**src/rtl/cpu_pkg.sv**
```systemverilog
// cpu_pkg: shared widths, FSM state type and instruction field positions
// for the Hack-style CPU controller.
package cpu_pkg;

    localparam int PC_W   = 15;
    localparam int ADDR_W = 13;
    localparam int DATA_W = 16;

    localparam int TYPE_BIT = 15;
    localparam int A_BIT    = 12;
    localparam int COMP_HI  = 11;
    localparam int COMP_LO  = 6;
    localparam int DEST_HI  = 5;
    localparam int DEST_LO  = 3;
    localparam int JUMP_HI  = 2;
    localparam int JUMP_LO  = 0;

    typedef enum logic [1:0] {IDLE, FETCH, EXEC} state_t;

    // jump bits are {lt, eq, gt}
    function automatic logic jump_taken(input logic [2:0] jump, input logic zr, input logic ng);
        return (jump[2] & ng) | (jump[1] & zr) | (jump[0] & ~ng & ~zr);
    endfunction

endpackage

```
**src/rtl/hack_alu.sv**
```systemverilog
// hack_alu: combinational Hack ALU; comp = {zx, nx, zy, ny, f, no}.
module hack_alu
    import cpu_pkg::*;
(
    input  logic [DATA_W-1:0] x,
    input  logic [DATA_W-1:0] y,
    input  logic [5:0]        comp,
    output logic [DATA_W-1:0] result,
    output logic              zr,
    output logic              ng
);

    logic [DATA_W-1:0] x_z, x_n, y_z, y_n, f_out;

    assign x_z    = comp[5] ? '0 : x;
    assign x_n    = comp[4] ? ~x_z : x_z;
    assign y_z    = comp[3] ? '0 : y;
    assign y_n    = comp[2] ? ~y_z : y_z;
    assign f_out  = comp[1] ? x_n + y_n : x_n & y_n;
    assign result = comp[0] ? ~f_out : f_out;
    assign zr     = result == '0;
    assign ng     = result[DATA_W-1];

endmodule

```
**src/rtl/cpu_control.sv**
```systemverilog
// cpu_control: IDLE/FETCH/EXEC sequencer for a Hack-style CPU; fetches from
// ROM, decodes A/C instructions and drives the register/memory write enables.
module cpu_control
    import cpu_pkg::*;
(
    input  logic              clk,
    input  logic              rst_n,
    input  logic              run,
    output logic              rom_req,
    output logic [PC_W-1:0]   rom_addr,
    input  logic              rom_valid,
    input  logic [DATA_W-1:0] rom_data,
    output logic [ADDR_W-1:0] addr,
    output logic              reg_a_en,
    output logic              reg_d_en,
    output logic              reg_m_en,
    output logic [DATA_W-1:0] data_out,
    input  logic [DATA_W-1:0] reg_a_in,
    input  logic [DATA_W-1:0] reg_d_in,
    input  logic [DATA_W-1:0] reg_m_in,
    output logic [PC_W-1:0]   pc,
    output logic              halted
);

    state_t            state, state_nxt;
    logic [PC_W-1:0]   pc_nxt;
    logic [DATA_W-1:0] ir, ir_nxt, result;
    logic              zr, ng;

    hack_alu u_alu (
        .x      (reg_d_in),
        .y      (ir[A_BIT] ? reg_m_in : reg_a_in),
        .comp   (ir[COMP_HI:COMP_LO]),
        .result (result),
        .zr     (zr),
        .ng     (ng)
    );

    always_ff @(posedge clk or negedge rst_n) begin
        if (!rst_n) begin
            state <= IDLE;
            pc    <= '0;
            ir    <= '0;
        end else begin
            state <= state_nxt;
            pc    <= pc_nxt;
            ir    <= ir_nxt;
        end
    end

    // addr and jump target both come from the pre-instruction A value
    always_comb begin
        state_nxt = state;
        pc_nxt    = pc;
        ir_nxt    = ir;
        reg_a_en  = 1'b0;
        reg_d_en  = 1'b0;
        reg_m_en  = 1'b0;
        case (state)
            IDLE:  state_nxt = run ? FETCH : IDLE;
            FETCH: begin
                if (rom_valid) begin
                    ir_nxt    = rom_data;
                    state_nxt = EXEC;
                end
            end
            EXEC: begin
                state_nxt = run ? FETCH : IDLE;
                if (ir[TYPE_BIT]) begin
                    {reg_a_en, reg_d_en, reg_m_en} = ir[DEST_HI:DEST_LO];
                    pc_nxt = jump_taken(ir[JUMP_HI:JUMP_LO], zr, ng) ? reg_a_in[PC_W-1:0] : pc + 1'b1;
                end else begin
                    reg_a_en = 1'b1;
                    pc_nxt   = pc + 1'b1;
                end
            end
            default: state_nxt = IDLE;
        endcase
    end

    assign rom_req  = state == FETCH;
    assign rom_addr = pc;
    assign halted   = state == IDLE;
    assign addr     = reg_a_in[ADDR_W-1:0];
    assign data_out = ir[TYPE_BIT] ? result : ir;

endmodule

```
**config.mk**
```make
export PLATFORM = asap7
export DESIGN_NAME = cpu_control
export DESIGN_NICKNAME = d
export VERILOG_FILES = /design/src/rtl/cpu_pkg.sv /design/src/rtl/hack_alu.sv /design/src/rtl/cpu_control.sv
export SDC_FILE = /design/constraint.sdc
export NUM_CORES = 1
export LEC_CHECK = 0
export BUFFER_PORTS_ARGS = -buffer_cell BUFx2_ASAP7_75t_R
export CORE_AREA = 1 1 14 14.2
export CORNER = WC
export CTS_CLUSTER_SIZE = 10
export DETAILED_ROUTE_END_ITERATION = 10
export DIE_AREA = 0 0 15 15.2
export HOLD_SLACK_MARGIN = 6.0
export MAX_ROUTING_LAYER = M5
export PLACE_DENSITY = 0.8
export SLEW_MARGIN = 0
export SYNTH_ARGS = -nofsm -noshare
export SYNTH_HDL_FRONTEND = slang
export SYNTH_SLANG_ARGS = --single-unit
```
**constraint.sdc**
```tcl
# times in ps, capacitances in fF
create_clock -name clk -period 1045 [get_ports clk]
set_clock_uncertainty 5 [all_clocks]
set_input_delay 52.25 -clock clk [delete_from_list [all_inputs] [get_ports clk]]
set_output_delay 52.25 -clock clk [all_outputs]
set_load 5 [all_outputs]
```
==> flow_summary.json, run 1 <==
{
  "run_status": "finished clean",
  "grt_max_degree": 37,
  "finalCriticalPeriod_ps": 1027,
  "clock-sinks": 33,
  "m4WireLength_microns": 189,
  "diodes": 0,
  "cp.required_ps": 1113,
  "combPwrFrac": 0.864,
  "first_global_vias": 5625,
  "clk_pin_slew_ps": 32,
  "postRouteAntennaNets": 0,
  "netlist-cell-type-count": 42,
  "design.final.nets": 839,
  "grt-ovfl-total": 0,
  "detailroute.via_count": 6273,
  "wl_per_cell_microns": 2.04,
  "worst_tran_pin_value_ps": 240,
  "max_slew_margin": 0.250,
  "dpl-instance-area_sq_um": 82.2,
  "cts_inserted_buffers": 5,
  "initial_standard_cell_utilization_of_the_core": 0.439,
  "drc": 0,
  "placeableCoreArea_sq_um": 168,
  "final_common_cell": "BUFx2_ASAP7_75t_R",
  "max_freq_mhz": 974,
  "standard_cell_with_the_maximum_stage_delay_on_the_critical_path": "DFFASRHQNx1_ASAP7_75t_R",
  "report.final.slew_viol_count": 0,
  "power.net_switching_uw": 228,
  "dr_wl_m3_microns": 835,
  "die_w_microns": 15,
  "yosys_register_bits": 33,
  "most-common-layout-cells": "BUFx2_ASAP7_75t_R (161), AO21x1_ASAP7_75t_R (81), AND2x2_ASAP7_75t_R (60)",
  "drt-initial-drc-count": 188,
  "ir_worst_vdd_uv": 1910,
  "part_of_the_total_power_dissipated_in_sequential_elements": 0.092,
  "setup_tns_final_ps": 0,
  "finalInstanceArea_sq_um": 84.4,
  "end_kind": "flop",
  "clk-insertion-delay-late_ps": 79,
  "die_height_microns": 15.2,
  "syn_area_sq_um": 73.8,
  "async_reset_ff_frac": 1.00,
  "setup.worst_path.start_class": "flop",
  "placed_wire_length_estimate_microns": 1410,
  "final_layout_size_suffix_gt1_frac": 0.470,
  "drt_pass1_iterations": 4,
  "groute.usage.overall": 0.119,
  "multi_input_combinational_cell_area_sq_um": 52.6,
  "ioPinCount": 132,
  "critical_path_class": "reg2reg",
  "core_rows": 48,
  "routed_via_count_divided_by_cell_count": 7.24,
  "fillerInstances": 914,
  "grt_setup_unrepaired": "false",
  "htreeDepth": 2,
  "worst-path-max-fanout": 15,
  "synth-warning-count": 1,
  "yosysSeqAreaShare": 0.170,
  "final_weighted_congestion_in_routability_driven_placement": 0.630,
  "seq_area_sq_um": 12.5,
  "hold_slack_ps": 9.25,
  "share_clk_of_total_power": 0.044,
  "max_stage_delay_ps": 119,
  "synth_to_final_area_change_pct": 14.5,
  "synthesis.instances": 644,
  "clockBufferDepth": 2,
  "total_power_uw": 468,
  "critical_path.cell_chain": "AND2x2 > AO21x1 > AO21x1 > AND2x2 > FAx1 > INVx1 > XNOR2x2 > AOI21x1 > AO221x1 > XNOR2x2 > OR3x1 > OR5x1 > OR5x1 > OR5x1 > AO222x2 > BUFx6f > AO22x1 > OA211x2",
  "synth_ff_type": "DFFASRHQNx1_ASAP7_75t_R",
  "tritoncts": "done",
  "timing.max_cap.violations": 0,
  "timing.final.hold_violations": 0,
  "cell_internal_pwr_uw": 238,
  "path_delay_family": "simple AND/OR/NAND/NOR gates",
  "worst_path_most_repeated_cell": "OR5x1_ASAP7_75t_R",
  "die_area_sq_um": 228,
  "avgSynthCellArea_sq_um": 0.115,
  "finalSetupViolations": 0,
  "wl_m2_microns": 665,
  "portBuffers": 131,
  "worst-path-buf-inv": 2,
  "cellLeakagePower_uw": 0.886,
  "swShare": 0.488,
  "cts_root_buf": "BUFx4_ASAP7_75t_R",
  "final_clock_period_utilization_by_the_worst_path": 0.983,
  "powerDensity_mw_per_mm2": 5540,
  "holdCritPathClass": "in2async",
  "wirelength_microns": 1770,
  "wire_length_of_the_first_global_routing_pass_microns": 2720,
  "critPathArrivalTime_ps": 1095
}
-- sequential cells by signal, summed over array words and instances (netlist names) --
name / count
ir: 16
state: 2
pc: 15
-- layer usage --
metal	track usage	vias up	share of wire
M1	-	2430	-
M2	0.216	3303	0.38
M3	0.182	463	0.47
M4	0.0186	77	0.11
M5	0.0293	0	0.046
M6	-	0	0
M7	-	-	0
-- per-stage QoR --
stage / setup slack (ps) / utilization / instances
2_1_floorplan: 3.67 / - / 676
3_3_place_gp: 30.3 / 0.489 / 841
3_5_place_dp: 12.8 / 0.489 / 841
4_1_cts: 11.6 / 0.502 / 867
5_1_grt: 1.63 / 0.503 / 867
6_report: 18.0 / 0.503 / 867
-- layout make-up --
cell class	instances	area share
multi-input cells	491	0.624
repair buffers	169	0.149
flip-flops and latches	33	0.148
well taps	96	0.0332
inverters	37	0.0193
tie cells	33	0.0171
clock buffers	7	0.00898
clock inverters	1	0.000863
-- power groups by stage --
stage / registers, uW / clock network (uW) / logic [uW]
after global placement: 43.1 / 0 / 397
final: 42.9 / 20.6 / 404
after CTS: 42.7 / 20.6 / 401
after global routing: 43.5 / 21.7 / 420
after floorplan: 40.0 / 0 / 356
after detailed placement: 43.2 / 0 / 400
-- synth_stat cells (16+ instances only) --
cell | number | share of area
AO21x1_ASAP7_75t_R | 81 | 0.096
BUFx2_ASAP7_75t_R | 62 | 0.061
AND2x2_ASAP7_75t_R | 60 | 0.071
NAND2x1_ASAP7_75t_R | 45 | 0.053
OR3x1_ASAP7_75t_R | 45 | 0.053
XNOR2x2_ASAP7_75t_R | 42 | 0.091
INVx1_ASAP7_75t_R | 37 | 0.022
DFFASRHQNx1_ASAP7_75t_R | 33 | 0.17
NOR2x1_ASAP7_75t_R | 25 | 0.030
OA211x2_ASAP7_75t_R | 21 | 0.033
AND3x1_ASAP7_75t_R | 20 | 0.024
OA21x2_ASAP7_75t_R | 20 | 0.028
AOI21x1_ASAP7_75t_R | 19 | 0.030
AO22x1_ASAP7_75t_R | 16 | 0.028
-- kinds of logic (layout without fill, tap and decap cells) --
kind of cell	count (synthesis)	after routing	synth area share
AND/OR/NAND/NOR	241	241	0.304
AO/OA/AOI/OAI	195	195	0.293
buffers and inverters	119	214	0.116
XOR/XNOR	47	47	0.102
flip-flops	33	33	0.170
adder cells (fa/ha/maj)	8	8	0.0152
other	1	33	0.000593
-- worst paths after layout --
path                       cells after the start               start            endpoint  slack (ps)
hold / removal                                 1               rst_n   pc[9]$_DFFE_PN0P_           9
min in group clk                               3         rom_data[5]   ir[5]$_DFFE_PN0P_          22
setup reg to reg                              18  ir[12]$_DFFE_PN0P_   pc[9]$_DFFE_PN0P_          18
hold reg to reg                                2  ir[13]$_DFFE_PN0P_  ir[13]$_DFFE_PN0P_         108
max in group asynchronous                      1               rst_n   ir[2]$_DFFE_PN0P_         973
setup / recovery                              18  ir[12]$_DFFE_PN0P_   pc[9]$_DFFE_PN0P_          18
-- worst register-to-register path, stage by stage (launching register included) --
cell                     delay [ps]
DFFASRHQNx1_ASAP7_75t_R         119
AND2x2_ASAP7_75t_R               48
AO21x1_ASAP7_75t_R               46
AO21x1_ASAP7_75t_R               43
AND2x2_ASAP7_75t_R               40
FAx1_ASAP7_75t_R                 40
INVx1_ASAP7_75t_R                30
XNOR2x2_ASAP7_75t_R              47
AOI21x1_ASAP7_75t_R              18
AO221x1_ASAP7_75t_R              42
XNOR2x2_ASAP7_75t_R              58
OR3x1_ASAP7_75t_R                43
OR5x1_ASAP7_75t_R                71
OR5x1_ASAP7_75t_R                78
OR5x1_ASAP7_75t_R                75
AO222x2_ASAP7_75t_R              78
BUFx6f_ASAP7_75t_R               42
AO22x1_ASAP7_75t_R               44
OA211x2_ASAP7_75t_R              56
-- what timing repair did --
item	in CTS	in global routing
setup buffers	0	0
hold buffers	18	0
endpoints found under the hold margin	17	0
setup endpoints to repair	0	14
gates resized for setup	0	5
Power figures use the tool's default switching activity.
==> run 2, diff against run 1 <==
--- a/config.mk
+++ b/config.mk
@@ -5,15 +5,16 @@
 export SDC_FILE = /design/constraint.sdc
 export NUM_CORES = 1
 export LEC_CHECK = 0
-export BUFFER_PORTS_ARGS = -buffer_cell BUFx2_ASAP7_75t_R
+export ABC_CLOCK_PERIOD_IN_PS = 1045
 export CORE_AREA = 1 1 14 14.2
 export CORNER = WC
 export CTS_CLUSTER_SIZE = 10
 export DETAILED_ROUTE_END_ITERATION = 10
 export DIE_AREA = 0 0 15 15.2
+export DONT_BUFFER_PORTS = 1
 export HOLD_SLACK_MARGIN = 6.0
 export MAX_ROUTING_LAYER = M5
-export PLACE_DENSITY = 0.8
+export PLACE_DENSITY = 0.72
 export SLEW_MARGIN = 0
 export SYNTH_ARGS = -nofsm -noshare
 export SYNTH_HDL_FRONTEND = slang
==> flow_summary.json, run 2 (synthesis gave the netlist of run 1 again) <==
{
  "setup_tns_final_ps": 0,
  "critical_path_class": "reg2reg",
  "detailroute.via_count": 6008,
  "finalInstanceArea_sq_um": 77.5,
  "groute.usage.overall": 0.126,
  "cell_internal_pwr_uw": 239,
  "critPathArrivalTime_ps": 1096,
  "final_std_cells_w_o_fill": 764,
  "groute.layer.m2.usage": 0.212,
  "reg_to_reg_critical_path_endpoint": "pc[14]$_DFFE_PN0P_",
  "max_stage_delay_ps": 123,
  "timing.max_cap.violations": 0,
  "cellLeakagePower_uw": 0.767,
  "ioPinCount": 132,
  "final_common_cell": "AO21x1_ASAP7_75t_R",
  "holdCritPathClass": "in2async",
  "worst-path-max-fanout": 6,
  "worst-r2r-cell-count": 18,
  "die_area_sq_um": 228,
  "wirelength_microns": 1880,
  "r2r-start": "ir[12]$_DFFE_PN0P_",
  "swShare": 0.490,
  "end_kind": "flop",
  "drc": 0,
  "finalCriticalPeriod_ps": 1028,
  "report.final.slew_viol_count": 0,
  "powerDensity_mw_per_mm2": 6070,
  "largest_reg_flops": 16,
  "cts_inserted_buffers": 5,
  "share_clk_of_total_power": 0.054,
  "cts_root_buf": "BUFx4_ASAP7_75t_R",
  "first_global_vias": 5300,
  "dpl-instance-area_sq_um": 72.6,
  "max_flop_register": "ir",
  "clockBufferDepth": 2,
  "diodes": 0,
  "grt-ovfl-total": 0,
  "wire_length_of_the_first_global_routing_pass_microns": 2830,
  "part_of_the_total_power_dissipated_in_sequential_elements": 0.091,
  "wl_per_cell_microns": 2.46,
  "cp.required_ps": 1113,
  "top_regs": "ir (16), pc (15), state (2)",
  "hold_slack_ps": 6.74,
  "m4_demand_to_capacity_share_in_global_routing": 0.0620,
  "power.net_switching_uw": 230,
  "ff2ff_setup_slack_ps": 17,
  "run_status": "finished clean",
  "initial_standard_cell_utilization_of_the_core": 0.439,
  "clock-sinks": 33,
  "most-common-layout-cells": "AO21x1_ASAP7_75t_R (81), AND2x2_ASAP7_75t_R (60), BUFx2_ASAP7_75t_R (55)",
  "die_w_microns": 15,
  "worst_path_most_repeated_cell": "OR5x1_ASAP7_75t_R",
  "clk_pin_slew_ps": 34,
  "grt_setup_unrepaired": "true",
  "max_slew_margin": 0.260,
  "place.detailed.instances": 710,
  "finalSetupViolations": 0,
  "worst_tran_pin_value_ps": 237,
  "placeableCoreArea_sq_um": 168,
  "htreeDepth": 2,
  "m3_usage": 0.186,
  "max_freq_mhz": 973,
  "portBuffers": 0,
  "grt_max_degree": 37,
  "globalRoute.busiestLayer": "M2",
  "clk-insertion-delay-late_ps": 81,
  "design.final.nets": 736,
  "timing.final.hold_violations": 0,
  "setup.worst_path.start_class": "flop",
  "final_weighted_congestion_in_routability_driven_placement": 0.635,
  "postRouteAntennaNets": 0,
  "final_clock_period_utilization_by_the_worst_path": 0.984,
  "critical_path.cell_chain": "AND2x2 > AO21x1 > AO21x1 > AND2x2 > FAx1 > INVx1 > OA21x2 > OAI21x1 > AOI21x1 > OA211x2 > OR5x1 > AND5x2 > OR5x1 > OR5x1 > AO222x2 > BUFx6f > AO22x1 > OA211x2",
  "routed_via_count_divided_by_cell_count": 7.86,
  "standard_cell_with_the_maximum_stage_delay_on_the_critical_path": "DFFASRHQNx1_ASAP7_75t_R",
  "ir_worst_vdd_uv": 1480,
  "drt-initial-drc-count": 175,
  "placed_wire_length_estimate_microns": 1480,
  "synth_to_final_area_change_pct": 5.08,
  "die_height_microns": 15.2,
  "tritoncts": "done",
  "drt_pass1_iterations": 3,
  "total_power_uw": 470,
  "combPwrFrac": 0.855,
  "final_layout_size_suffix_gt1_frac": 0.392,
  "core_rows": 48
}
-- run 2: cell types whose count changed in the layout (fill, tap and decap cells not counted), sizes merged --
cell | previous run | this run
BUF | 176 | 73
NAND2 | 46 | 47
INV | 38 | 37
-- run 2: per-stage QoR --
stage / setup WS (ps) / utilization
floorplan: 3.67 / -
global placement: 21.0 / 0.432
detailed placement: 6.27 / 0.432
CTS: 0.148 / 0.455
global route: -10.4 / 0.461
finish: 17.0 / 0.461
-- run 2: critical path, delay by kind of cell, from the launching register on --
kind                     cells  cell delay [ps]
flip-flops                   1              123
AND/OR/NAND/NOR              6              348
adder cells (fa/ha/maj)      1               41
buffers and inverters        2               72
AO/OA/AOI/OAI                9              426
-- run 2: worst max-delay path by stage --
| stage | start | to | cells after the start |
|---|---|---|---|
| after global placement | ir[12]$_DFFE_PN0P_ | pc[10]$_DFFE_PN0P_ | 18 |
| final | ir[12]$_DFFE_PN0P_ | pc[14]$_DFFE_PN0P_ | 18 |
| after CTS | ir[12]$_DFFE_PN0P_ | pc[14]$_DFFE_PN0P_ | 18 |
| after floorplan | ir[12]$_DFFE_PN0P_ | pc[10]$_DFFE_PN0P_ | 20 |
| after global routing | ir[12]$_DFFE_PN0P_ | pc[6]$_DFFE_PN0P_ | 18 |
| after detailed placement | ir[12]$_DFFE_PN0P_ | pc[14]$_DFFE_PN0P_ | 18 |
-- run 2: final cells by class --
type / count / area, sq um
Fill cell: 896 / 90.5
Multi-Input combinational cell: 492 / 53.0
Sequential cell: 33 / 12.5
Timing Repair Buffer: 65 / 5.06
Tap cell: 96 / 2.80
Inverter: 37 / 1.63
Tie cell: 33 / 1.44
Clock buffer: 8 / 1.06
-- run 2: power by group through the flow --
stage	Clock (uW)	Combinational (uW)	Sequential, uW
finish	25.5	402	42.8
global route	26.3	419	43.3
CTS	25.2	387	42.6
detailed placement	0	379	43.1
global placement	0	375	42.9
floorplan	0	356	40.0
-- run 2: repair_timing --
item                                   CTS  global route
cloned                                   0             2
gates resized for setup                  0            12
setup buffers                            1             6
hold buffers                            37             0
pin swaps                                0            28
setup endpoints to repair                3            15
endpoints found under the hold margin   51             0
-- run 2: routing by layer --
layer  vias to the layer above  wire length [microns]
M3                         507                    859
M5                           0                     57
M2                        3195                    641
M1                        2224                      -
M4                          82                    319
M6                           0                      0
M7                           -                      0
==> run 3, diff against run 2 <==
--- a/config.mk
+++ b/config.mk
@@ -14,7 +14,7 @@
 export DONT_BUFFER_PORTS = 1
 export HOLD_SLACK_MARGIN = 6.0
 export MAX_ROUTING_LAYER = M5
-export PLACE_DENSITY = 0.72
+export PLACE_DENSITY = 0.61
 export SLEW_MARGIN = 0
 export SYNTH_ARGS = -nofsm -noshare
 export SYNTH_HDL_FRONTEND = slang
==> flow_summary.json, run 3 (synthesis gave the netlist of run 1 again) <==
{
  "run_status": "finished clean",
  "final_layout_size_suffix_gt1_frac": 0.377,
  "core_rows": 48,
  "part_of_the_total_power_dissipated_in_sequential_elements": 0.094,
  "report.final.slew_viol_count": 0,
  "hold_slack_ps": 7.56,
  "routed_via_count_divided_by_cell_count": 7.78,
  "clk-insertion-delay-late_ps": 81,
  "cell_internal_pwr_uw": 226,
  "clockBufferDepth": 2,
  "die_area_sq_um": 228,
  "powerDensity_mw_per_mm2": 5960,
  "finalSetupViolations": 0,
  "m4WireLength_microns": 260,
  "first_global_vias": 5270,
  "worst-path-max-fanout": 15,
  "grt_setup_unrepaired": "true",
  "power.net_switching_uw": 227,
  "top_regs": "ir (16), pc (15), state (2)",
  "ioPinCount": 132,
  "die_height_microns": 15.2,
  "cts_inserted_buffers": 5,
  "ff2ff_setup_slack_ps": 25,
  "wl_m2_microns": 704,
  "detailroute.via_count": 5864,
  "cts_root_buf": "BUFx4_ASAP7_75t_R",
  "dr_wl_m3_microns": 843,
  "max_stage_delay_ps": 114,
  "most-common-layout-cells": "AO21x1_ASAP7_75t_R (81), AND2x2_ASAP7_75t_R (60), BUFx2_ASAP7_75t_R (49)",
  "initial_standard_cell_utilization_of_the_core": 0.439,
  "swShare": 0.499,
  "setup_tns_final_ps": 0,
  "clock-sinks": 33,
  "end_kind": "flop",
  "wire_length_of_the_first_global_routing_pass_microns": 2800,
  "grt-ovfl-total": 0,
  "critical_path_class": "reg2reg",
  "critPathArrivalTime_ps": 1069,
  "final_weighted_congestion_in_routability_driven_placement": 0.636,
  "die_w_microns": 15,
  "groute.usage.overall": 0.126,
  "drt-initial-drc-count": 162,
  "fillerInstances": 904,
  "synth_to_final_area_change_pct": 3.20,
  "max_flop_register": "ir",
  "total_power_uw": 454,
  "timing.max_cap.violations": 0,
  "max_freq_mhz": 980,
  "place.detailed.instances": 707,
  "setup.worst_path.start_class": "flop",
  "tritoncts": "done",
  "max_slew_margin": 0.140,
  "finalCriticalPeriod_ps": 1020,
  "design.final.nets": 726,
  "postRouteAntennaNets": 0,
  "diodes": 0,
  "final_common_cell": "AO21x1_ASAP7_75t_R",
  "final_clock_period_utilization_by_the_worst_path": 0.976,
  "standard_cell_with_the_maximum_stage_delay_on_the_critical_path": "DFFASRHQNx1_ASAP7_75t_R",
  "clk_pin_slew_ps": 33,
  "critical_path.cell_chain": "AND2x2 > AO21x1 > AO21x1 > AND2x2 > FAx1 > INVx1 > XNOR2x2 > AOI21x1 > AO221x1 > XNOR2x2 > OR3x1 > OR5x1 > OR5x1 > OR5x1 > AO222x2 > NAND2x2 > OA211x2",
  "holdCritPathClass": "in2reg",
  "combPwrFrac": 0.858,
  "timing.final.hold_violations": 0,
  "placeableCoreArea_sq_um": 168,
  "cp.required_ps": 1094,
  "portBuffers": 0,
  "worst_tran_pin_value_ps": 275,
  "htreeDepth": 2,
  "worst_path_most_repeated_cell": "OR5x1_ASAP7_75t_R",
  "wl_per_cell_microns": 2.48,
  "largest_reg_flops": 16,
  "grt_max_degree": 37,
  "placed_wire_length_estimate_microns": 1450,
  "drt_pass1_iterations": 4,
  "drc": 0,
  "final_std_cells_w_o_fill": 754,
  "cellLeakagePower_uw": 0.742,
  "share_clk_of_total_power": 0.047,
  "wirelength_microns": 1870,
  "ir_worst_vdd_uv": 1400
}
==> run 3: cell types whose count changed in the layout (fill, tap and decap cells not counted) <==
| cell | delta |
|---|---|
| BUFx2_ASAP7_75t_R | -6 |
| INVx2_ASAP7_75t_R | -1 |
| NAND2x2_ASAP7_75t_R | -1 |
| BUFx6f_ASAP7_75t_R | -2 |
| AO22x1_ASAP7_75t_R | +2 |
| AND5x1_ASAP7_75t_R | +1 |
| BUFx8_ASAP7_75t_R | -2 |
| AO22x2_ASAP7_75t_R | -2 |
| AND5x2_ASAP7_75t_R | -1 |
| BUFx3_ASAP7_75t_R | -1 |
| INVx1_ASAP7_75t_R | +1 |
| INVx3_ASAP7_75t_R | +2 |
==> run 3: what timing repair did <==
item / in CTS / in global routing
setup buffers: 0 / 2
resized for setup: 0 / 4
endpoints found under the hold margin: 51 / 0
hold buffers: 37 / 0
endpoints found under the setup margin: 0 / 15
==> run 3: area by class of cell <==
type | count | area (sq um) | share of cell area
sequential | 33 | 12.5 | 0.164
timing repair buffer | 56 | 4.24 | 0.0557
clock buffer | 6 | 0.714 | 0.00939
inverter | 37 | 1.62 | 0.0213
tie | 33 | 1.44 | 0.0190
multi-input combinational | 491 | 52.6 | 0.692
tap | 96 | 2.80 | 0.0368
clock inverter | 2 | 0.146 | 0.00192
==> run 3: worst max-delay path: cells and delay by family (launching register included) <==
| family | cells | cell delay (ps) |
|---|---|---|
| xor+xnor | 2 | 103 |
| flops | 1 | 114 |
| fa+ha+maj | 1 | 41 |
| buf+inv | 1 | 30 |
| simple gates | 7 | 403 |
| compound gates | 6 | 292 |
==> run 3: power groups by stage <==
stage	sequential [uW]	clock [uW]	combinational (uW)
6_report	42.8	21.5	389
4_1_cts	42.8	21.7	386
3_3_place_gp	43.1	0	376
5_1_grt	43.3	22.4	407
3_5_place_dp	43.4	0	379
2_1_floorplan	40.0	0	356
==> run 3: stage by stage <==
stage	utilization	cell area [sq um]	worst slack [ps]
3_3_place_gp	0.431	72.3	23.4
6_report	0.453	76.1	24.7
2_1_floorplan	-	75.2	3.67
5_1_grt	0.453	76.1	-4.27
4_1_cts	0.452	75.9	7.55
3_5_place_dp	0.431	72.3	11.5
==> run 3: worst paths after layout <==
path | start | cells past startpoint | endpoint
worst max-delay path | ir[12]$_DFFE_PN0P_ | 17 | pc[8]$_DFFE_PN0P_
worst min-delay path | rom_valid | 1 | state[1]$_DFFE_PN0P_
worst max register to register | ir[12]$_DFFE_PN0P_ | 17 | pc[8]$_DFFE_PN0P_
worst min register to register | pc[2]$_DFFE_PN0P_ | 2 | pc[2]$_DFFE_PN0P_
max in group asynchronous | rst_n | 1 | ir[15]$_DFFE_PN0P_
min in group asynchronous | rst_n | 1 | pc[8]$_DFFE_PN0P_
==> run 3: per-layer routing <==
metal,vias up,global-route usage,share of wire
M1,2204,-,-
M2,3152,0.228,0.38
M3,416,0.184,0.45
M4,92,0.0424,0.14
M5,0,0.0183,0.032
M6,0,-,0
M7,-,-,0
